File: config.mk
export PLATFORM = asap7
export DESIGN_NAME = gray_step_sequencer
export DESIGN_NICKNAME = d
export VERILOG_FILES = /design/src/rtl/gray_step_sequencer_pkg.sv /design/src/rtl/gray_step_sequencer_gray_encoder.sv /design/src/rtl/gray_step_sequencer.sv
export SDC_FILE = /design/constraint.sdc
export NUM_CORES = 1
export LEC_CHECK = 0
export BUFFER_PORTS_ARGS = -buffer_cell BUFx2_ASAP7_75t_R
export CORE_UTILIZATION = 58
export CORNER = BC
export DETAILED_ROUTE_END_ITERATION = 10
export PLACE_DENSITY = 0.85
export SETUP_SLACK_MARGIN = 10.0
export SLEW_MARGIN = 20
export SYNTH_ARGS = -nofsm -noshare
export SYNTH_HDL_FRONTEND = slang
export SYNTH_HIERARCHICAL = 1
export SYNTH_MINIMUM_KEEP_SIZE = 0
export SYNTH_SLANG_ARGS = --single-unit
export TNS_END_PERCENT = 20
File: constraint.sdc
# times in ps, capacitances in fF
create_clock -name clk -period 221 [get_ports clk]
set_input_delay 33.15 -clock clk [delete_from_list [all_inputs] [get_ports clk]]
set_output_delay 33.15 -clock clk [all_outputs]
set_load 1 [all_outputs]
File: src/rtl/gray_step_sequencer_pkg.sv
// Shared types and helpers for the Gray-coded step sequencer.
package gray_step_sequencer_pkg;

  localparam int unsigned DEF_WIDTH  = 3;
  localparam int unsigned DEF_STEP_W = 8;
  localparam int unsigned DEF_DLY_W  = 8;

  // Widest position a Gray encoder built on bin_to_gray can handle.
  localparam int unsigned GRAY_MAX_W = 32;

  typedef enum logic [1:0] {
    S_IDLE = 2'd0,
    S_WAIT = 2'd1,
    S_DONE = 2'd2
  } state_t;

  // Reflected binary Gray code; narrower values are zero-extended by the caller.
  function automatic logic [GRAY_MAX_W-1:0] bin_to_gray(input logic [GRAY_MAX_W-1:0] b);
    return b ^ (b >> 1);
  endfunction

endpackage

File: src/rtl/gray_step_sequencer_gray_encoder.sv
// Combinational binary-to-Gray encoder, reusable by any Gray counter.
module gray_encoder
  import gray_step_sequencer_pkg::*;
#(
  parameter int unsigned WIDTH = DEF_WIDTH
) (
  input  logic [WIDTH-1:0] bin,
  output logic [WIDTH-1:0] gray
);

  // Encode through the shared helper at full width, then trim back.
  always_comb begin
    gray = WIDTH'(bin_to_gray(GRAY_MAX_W'(bin)));
  end

endmodule

File: src/rtl/gray_step_sequencer.sv
// Command-driven Gray position sequencer: accepts a move (dir, steps, dwell)
// and walks a binary position one step per dwell period, shown Gray-coded.
module gray_step_sequencer
  import gray_step_sequencer_pkg::*;
#(
  parameter int unsigned WIDTH  = DEF_WIDTH,
  parameter int unsigned STEP_W = DEF_STEP_W,
  parameter int unsigned DLY_W  = DEF_DLY_W
) (
  input  logic              clk,
  input  logic              rst,
  input  logic              cmd_valid,
  output logic              cmd_ready,
  input  logic              cmd_dir,
  input  logic [STEP_W-1:0] cmd_steps,
  input  logic [DLY_W-1:0]  cmd_delay,
  input  logic              abort,
  output logic [WIDTH-1:0]  gray,
  output logic              step_strobe,
  output logic              busy,
  output logic              done,
  output logic              aborted
);

  state_t              state;
  logic [WIDTH-1:0]    bin;
  logic                dir;
  logic [STEP_W-1:0]   rem;
  logic [DLY_W-1:0]    dly;
  logic [DLY_W-1:0]    dly_rld;

  gray_encoder #(.WIDTH(WIDTH)) u_enc (
    .bin  (bin),
    .gray (gray)
  );

  // Move FSM with dwell/step counters, position register and registered flags.
  always_ff @(posedge clk) begin
    if (rst) begin
      state       <= S_IDLE;
      bin         <= '0;
      dir         <= 1'b0;
      rem         <= '0;
      dly         <= '0;
      dly_rld     <= '0;
      step_strobe <= 1'b0;
      done        <= 1'b0;
      aborted     <= 1'b0;
      busy        <= 1'b0;
      cmd_ready   <= 1'b1;
    end else begin
      step_strobe <= 1'b0;
      done        <= 1'b0;
      aborted     <= 1'b0;
      case (state)
        S_IDLE: begin
          // cmd_ready is high whenever we sit in IDLE, so valid alone accepts.
          if (cmd_valid) begin
            dir       <= cmd_dir;
            rem       <= cmd_steps;
            dly       <= cmd_delay;
            dly_rld   <= cmd_delay;
            cmd_ready <= 1'b0;
            busy      <= 1'b1;
            if (cmd_steps == '0) begin
              state <= S_DONE;
              done  <= 1'b1;
            end else begin
              state <= S_WAIT;
            end
          end
        end
        S_WAIT: begin
          if (abort) begin
            state   <= S_DONE;
            done    <= 1'b1;
            aborted <= 1'b1;
          end else if (dly != '0) begin
            dly <= dly - DLY_W'(1);
          end else begin
            bin         <= dir ? bin + WIDTH'(1) : bin - WIDTH'(1);
            step_strobe <= 1'b1;
            rem         <= rem - STEP_W'(1);
            if (rem == STEP_W'(1)) begin
              state <= S_DONE;
              done  <= 1'b1;
            end else begin
              dly <= dly_rld;
            end
          end
        end
        S_DONE: begin
          state     <= S_IDLE;
          busy      <= 1'b0;
          cmd_ready <= 1'b1;
        end
        default: begin
          state     <= S_IDLE;
          busy      <= 1'b0;
          cmd_ready <= 1'b1;
        end
      endcase
    end
  end

endmodule
**Yosys cells after proc, flatten, opt, wreduce, memory -nomap -nowiden**

Cells that the tools add are included.

- Bits in registers: 35
- Output and inout port bits: 8

- Reduce and logical (&&, ||, !) cells: 12
- Multiplexer cells: 28
- Eq/ne operators: 8
- Add/subtract/negate cells: 4
- Bitwise gates (word level): 4

Operators with widths:

| cell | number |
|---|---|
| $mux W8 | 7 |
| $pmux W8 S2 | 2 |
| $sub A8 B1 Y8 const B | 2 |
| $mux W2 | 5 |
| $mux W1 | 9 |
| $ne A3 B3 Y1 const B | 3 |
| $eq A8 B1 Y1 const B | 1 |
| $logic_not A8 Y1 | 1 |
| $reduce_and A4 Y1 | 2 |
| $reduce_bool A8 Y1 | 1 |
| $ne A2 B2 Y1 const B | 3 |
| $pmux W1 S2 | 3 |
| $reduce_and A3 Y1 | 2 |
| $pmux W2 S2 | 1 |
| $reduce_and A2 Y1 | 2 |
| $add A3 B1 Y3 const B | 1 |
| $mux W3 | 1 |
| $not A1 Y1 | 3 |
| $reduce_or A3 Y1 | 1 |
| $sub A3 B1 Y3 const B | 1 |
| $xor A3 B2 Y3 | 1 |
| $eq A2 B1 Y1 const B | 1 |
| $logic_not A2 Y1 | 1 |
| $reduce_bool A2 Y1 | 1 |
| $reduce_or A2 Y1 | 1 |

**Depth between registers and ports, before layout**

Gate-level depths: netlist of run 1.

- Depth after elaboration: 5
- Depth in mapped cells: 6
- Depth with buffers taken out: 5

**Cells and area by module**

Netlist of run 1, hierarchy kept.

By module, submodules not included:

| module | area each (um^2) | cells an instance | instances |
|---|---|---|---|
| gray_step_sequencer | 27.789 | 220 | 1 |
| gray_encoder | 0.423 | 3 | 1 |

**Least setup slack after synthesis of run 1**

Ideal clock, no wire load.

- Kind: register to register
- Start point: register dly[4]
- End point: register dly[7]
- Slack: 25.7 ps
- Path buffers: 0
- Cell stages (with the launch flop): 6
- Setup time: 7.0 ps
- Clock period less this slack: 195.3 ps
- Data required time: 214.0 ps
- Data arrival time: 188.3 ps
- Cell sequence: DFFHQNx1 AND4x2 AND4x2 AOI21x1 OA211x2 OA21x2

- Cells in the longest elaborated chain, start to end: 4
- Elaborated cells between the ends (all ways): 7
- Classes of those cells: add/sub (1); eq/ne (1); mux (3); reduce/logical (2)

RTL lines:

| what | line | text |
|---|---|---|
| start, declared | gray_step_sequencer.sv:29 | `logic [DLY_W-1:0] dly;` |
| start signal, assigned | gray_step_sequencer.sv:61 | `dly <= cmd_delay;` |
| start signal, assigned | gray_step_sequencer.sv:79 | `dly <= dly - DLY_W'(1);` |
| start signal, assigned | gray_step_sequencer.sv:88 | `dly <= dly_rld;` |
| $sub A8 B1 Y8 / $reduce_bool A8 Y1 (equally long branches) | gray_step_sequencer.sv:79, gray_step_sequencer.sv:78 |  |
| $mux W8 | gray_step_sequencer.sv:78 | `end else if (dly != '0) begin` |
| $mux W8 | gray_step_sequencer.sv:74 | `if (abort) begin` |
| $pmux W8 S2 | gray_step_sequencer.sv:55 | `case (state)` |

Parallel ways exist; a longest one is shown, timed or not. The select of a mux whose other input is x is not followed.
A chain may end at the register's enable or synchronous reset.

**Final worst setup path of run 1**

- Start point: register dly[1]
- End point: register dly[7]

The elaborated chain is that of the path after synthesis.

==> flow_summary.yaml, run 1 <==
logic_synthesis:
  syn_nets: 244
  ys_top_cells_by_area: "DFFHQNx1 36%, OA211x2 6.2%, NAND2x1 5.9%"
  synthArstFlopShare_pct: 0
  avgSynthCellArea_um2: 0.127
  synth_cells: 223
  ys_warn_count: 33
  ys.flop_type: "DFFHQNx1"
  ys_seq_area_share_pct: 36.2
  synthesis.area_um2: 28.2
  ys_ff_latch: 35
  synthTopCellsByCount: "35 x DFFHQNx1, 25 x INVx1, 19 x NAND2x1, 15 x OA211x2, 14 x AO21x1"
  synth_top_area_cell: "DFFHQNx1"
  synth_top_area_share_pct: 36.2
  ys_types: 27
  yosys.cell_count.top_type: "DFFHQNx1"
timing:
  finalCriticalPeriod_ps: 200
  rsz0062_at_grt: "false"
  tns_ps: 0
  worstMarginPinSlew_ps: 78.1
  relSlewSlack_pct: 75.6
  slew_viol_final: 0
  finalSetupViolations: 0
  clock.fmax_mhz: 4990
  finClkSkew_ps: 4.31
  hold_viol: 0
  fin_crit_sh_pct: 90.7
final_layout:
  area_delta_synth_final_pct: 16.1
  fillers: 248
  nets: 281
  diodes: 0
  multi_input_area_um2: 16.0
  drive_above_1_share_pct: 36.2
  final_util_pct: 70.2
  regArea_um2: 10.2
setup_path:
  slowest_stage: "DFFHQNx1"
  crit_chain: "AND4x1 -> AND4x2 -> AOI21x1 -> OA211x2 -> OA21x2"
  crit_type: "register to register"
  critPathLaunchType: "register"
  end_kind: "register"
  arrival_ps: 237
  worstPathRequired_ps: 257
  crit_path_max_incr_delay_ps: 50
  crit_fanout: 9
floorplanning:
  io_pins: 29
  placeableCoreArea_um2: 46.7
  die_w_um: 8.97
  start_util_pct: 60.5
  die-area_um2: 80.5
  die_y_um: 8.97
  num_rows: 25
cts:
  cts_resized: 0
  clk_latency_ps: 38
  path_clk_slew_ps: 24
  htreeDepth: 2
  cts_sinks: 35
  cts_max_path_buffers: 2
  clock-root-buffer: "BUFx2"
  holdBufCountCts: 0
  postCtsSetupRepairBufs: 0
  cts_tree: "done"
  numCtsBuffers: 5
route:
  first_iter_violations: 58
  routed_wl_um: 517
  avgRoutedWirePerCell_um: 1.67
  drc_errors: 0
  via_count: 2120
  drt_first_pass_iters: 3
  viasPerCell: 6.84
  ant_nets: 0
power_and_ir_drop:
  vdd_ir_drop_max_mv: 3.94
  power.density_mw_per_mm2: 19600
  total_leakage_power_nw: 19.6
global_route:
  grt_pass1_wl_um: 854
  first_global_vias: 1979
  overflow: 0
  grt_usage_pct: 8.54
  grt_max_degree: 23
placed_design:
  gp_congestion: 0.522
  hpwl_um: 388
  portBuffers: 28
outcome:
  status: "complete, no violations"
min_path:
  hold_path.class: "input port to register"
flow_run:
  max-cap-violations: 0
## metrics by stage
| step | setup WS [ps] | instance area, um2 | hold slack, ps | instances | power [W] |
|---|---|---|---|---|---|
| floorplan | 25.7 | 28.2 | 32.6 | 223 | 0.000461 |
| global placement | 27.5 | 32.0 | 35.1 | 303 | 0.000496 |
| detailed placement | 24.6 | 32.0 | 35.5 | 303 | 0.000498 |
| CTS | 23.1 | 32.7 | 8.40 | 310 | 0.000641 |
| global route | 17.0 | 32.7 | 7.31 | 310 | 0.000658 |
| finish | 20.6 | 32.7 | 9.20 | 310 | 0.000640 |
## final timing paths
| check | from | endpoint | slack [ps] | cells after the start |
|---|---|---|---|---|
| max | dly[1] | dly[7] | 21 | 5 |
| min | abort | aborted | 9 | 2 |
| max reg2reg | dly[1] | dly[7] | 21 | 5 |
| min reg2reg | cmd_ready | cmd_ready | 36 | 1 |
## cells by family (layout without fill, tap and decap cells)
group / after synthesis / after routing / synth area share [%]
buf+inv: 37 / 74 / 7.08
flops: 35 / 35 / 36.2
xor+xnor: 6 / 6 / 3.51
simple gates: 77 / 77 / 25.5
compound gates: 68 / 68 / 27.7
## state kept, by name, summed over array words and instances (netlist names), 2 cells and up
| signal | count |
|---|---|
| state | 2 |
| dly | 8 |
| bin | 3 |
| rem | 8 |
| dly_rld | 8 |
## critical path, delay by kind of cell (launching register included)
family | cells | cell delay, ps
compound gates | 3 | 77
flops | 1 | 50
simple gates | 2 | 69
## cell usage in the layout, fill, tap and decap left out, types with 9 or more instances in the layout
| master | synthesis | layout |
|---|---|---|
| AND2x2 | 12 | 12 |
| BUFx2 | 10 | 33 |
| BUFx3 | 2 | 14 |
| NOR2x1 | 12 | 12 |
| OAI21x1 | 9 | 9 |
| OA211x2 | 15 | 15 |
| DFFHQNx1 | 35 | 35 |
| INVx1 | 25 | 25 |
| NAND2x1 | 19 | 19 |
| AO21x1 | 14 | 14 |
## final cells by class
type                       instances  area share [%]
inverter                          25            3.34
sequential                        35            31.2
tap                               50            4.45
clock buffer                       7            2.18
timing repair buffer              42            9.97
multi-input combinational        151            48.9
## report_power, final
group,switching [W],internal (W),total [W]
clock,0.0000780,0.0000718,0.000150
combinational,0.000101,0.000100,0.000202
sequential,0.0000209,0.000268,0.000289
total,0.000200,0.000440,0.000640
## routing by layer
layer	wire length [um]	vias to the layer above	track usage [%]
M4	40	24	2.68
M3	249	100	16.4
M6	0	0	0
M7	0	-	0
M2	204	1135	19.1
M5	23	0	3.46
M1	-	861	-
Note: power is estimated with default switching activity, not from simulation.
==> run 2: changes to the inputs <==
==> constraint.sdc (replaced) <==
# times in ps, capacitances in fF
create_clock -name clk -period 221 [get_ports clk]
set_input_delay 22.1 -clock clk [delete_from_list [all_inputs] [get_ports clk]]
set_output_delay 22.1 -clock clk [all_outputs]
set_load 1 [all_outputs]
==> run 2 against run 1 <==
Largest power group unchanged. Highest routed layer unchanged. Critical path depth stayed put. Total power down 2.0%. Wire length decreased by 0.97%. Die area is the same. Worst hold slack worse by 6.8 ps. Largest cell class unchanged. Register-to-register slack improved by 4 ps. Critical path type unchanged. Final cell count rose by 0.32%. Clock power decreased by 9%. Cell area down 0.18%.
==> flow_summary.yaml, run 2 (same netlist as run 1, synthesis figures left out) <==
outcome:
  status: "complete, no violations"
final_layout:
  final_cell_mix: "35 x DFFHQNx1, 35 x BUFx2, 25 x INVx1, 19 x NAND2x1, 15 x OA211x2"
  fillers: 255
  fin_area_um2: 32.7
  multi_input_area_um2: 16.0
  reg.largest.list: "dly x8, dly_rld x8, rem x8"
  nets: 281
  regArea_um2: 10.2
  area_delta_synth_final_pct: 15.9
  diodes: 0
  drive_above_1_share_pct: 36.4
min_path:
  hold_path.class: "input port to register"
  worstHoldStart: "cmd_dir"
floorplanning:
  io_pins: 29
  num_rows: 25
  die-area_um2: 80.5
  die_w_um: 8.97
  start_util_pct: 60.5
  placeableCoreArea_um2: 46.7
  die_y_um: 8.97
placed_design:
  portBuffers: 28
  gp_congestion: 0.524
  hpwl_um: 381
  place_area_um2: 31.9
timing:
  tns_ps: 0
  finalSetupViolations: 0
  finalCriticalPeriod_ps: 197
  slew_viol_final: 0
  fin_crit_sh_pct: 89.0
  clock.fmax_mhz: 5090
  rsz0062_at_grt: "false"
  hold_viol: 0
  worstMarginPinSlew_ps: 103
  relSlewSlack_pct: 67.7
  finClkSkew_ps: 3.01
route:
  avgRoutedWirePerCell_um: 1.65
  drt_first_pass_iters: 3
  top_layer: "M5"
  first_iter_violations: 38
  drc_errors: 0
  viasPerCell: 6.80
  wl_m3_um: 241
  wl_m2_um: 207
  wl_m4_um: 46
  ant_nets: 0
  routed_wl_um: 512
  via_count: 2116
setup_path:
  crit_type: "register to register"
  crit_path_start: "state[0]"
  arrival_ps: 222
  critPathLaunchType: "register"
  end_kind: "register"
  r2r_slack_ps: 24
  crit_fanout: 13
  r2r_start: "state[0]"
  worstPathRequired_ps: 246
cts:
  path_clk_slew_ps: 24
  holdBufCountCts: 1
  cts_resized: 0
  numCtsBuffers: 5
  cts_max_path_buffers: 2
  postCtsSetupRepairBufs: 0
  cts_tree: "done"
  htreeDepth: 2
  clk_latency_ps: 38
  cts_sinks: 35
  clock-root-buffer: "BUFx2"
power_and_ir_drop:
  p_sw_w: 0.000201
  comb_power_share_pct: 32.1
  p_clk_share_pct: 21.8
  power.density_mw_per_mm2: 19200
  vdd_ir_drop_max_mv: 3.42
  pwr-share-seq_pct: 46.0
  swShare_pct: 32.1
  p_int_w: 0.000426
  total_leakage_power_nw: 19.4
global_route:
  grt_max_degree: 23
  first_global_vias: 1914
  grt_pass1_wl_um: 851
  overflow: 0
  grt_usage_pct: 8.43
flow_run:
  max-cap-violations: 0
run 2: changes by cell type in the layout (fill, tap and decap cells not counted), sizes merged:
cell	delta
BUF	+1
run 2: critical path, stage by stage (launching register included):
cell and delay [ps]:
DFFHQNx1 51, INVx1 22, AND2x2 34, AOI21x1 37, BUFx3 26, AOI221x1 11
run 2: final cells by class:
cell class	count	share of cell area, %
flip-flops and latches	35	31.2
well taps	50	4.46
repair buffers	42	9.95
clock buffers	8	2.05
multi-input cells	151	49.0
inverters	25	3.35
run 2: per-stage QoR:
| step | util [%] | cells | total power [W] | hold WS, ps | worst slack (ps) |
|---|---|---|---|---|---|
| 2_1_floorplan | - | 223 | 0.000461 | 21.6 | 25.7 |
| 3_3_place_gp | 68.5 | 302 | 0.000496 | 35.2 | 26.2 |
| 3_5_place_dp | 68.5 | 302 | 0.000498 | 35.6 | 21.6 |
| 4_1_cts | 70.1 | 311 | 0.000628 | 1.41 | 25.9 |
| 5_1_grt | 70.1 | 311 | 0.000645 | 0.457 | 19.3 |
| 6_report | 70.1 | 311 | 0.000627 | 2.44 | 24.4 |
run 2: layer usage:
layer | GRT usage, % | vias up
M7 | 0 | -
M6 | 0 | 0
M5 | 2.47 | 0
M4 | 2.94 | 23
M3 | 16.1 | 100
M2 | 19.6 | 1132
M1 | - | 861
run 2: power by group through the flow:
stage	sequential, W	combinational (W)	clock, W
CTS	0.000289	0.000201	0.000138
global placement	0.000298	0.000198	0
finish	0.000289	0.000202	0.000137
detailed placement	0.000298	0.000200	0
floorplan	0.000299	0.000162	0
global route	0.000290	0.000210	0.000144
run 2: final timing paths:
check / end / cells after the start
max: rem[7] / 5
min: dir / 2
max reg2reg: rem[7] / 5
min reg2reg: cmd_ready / 1
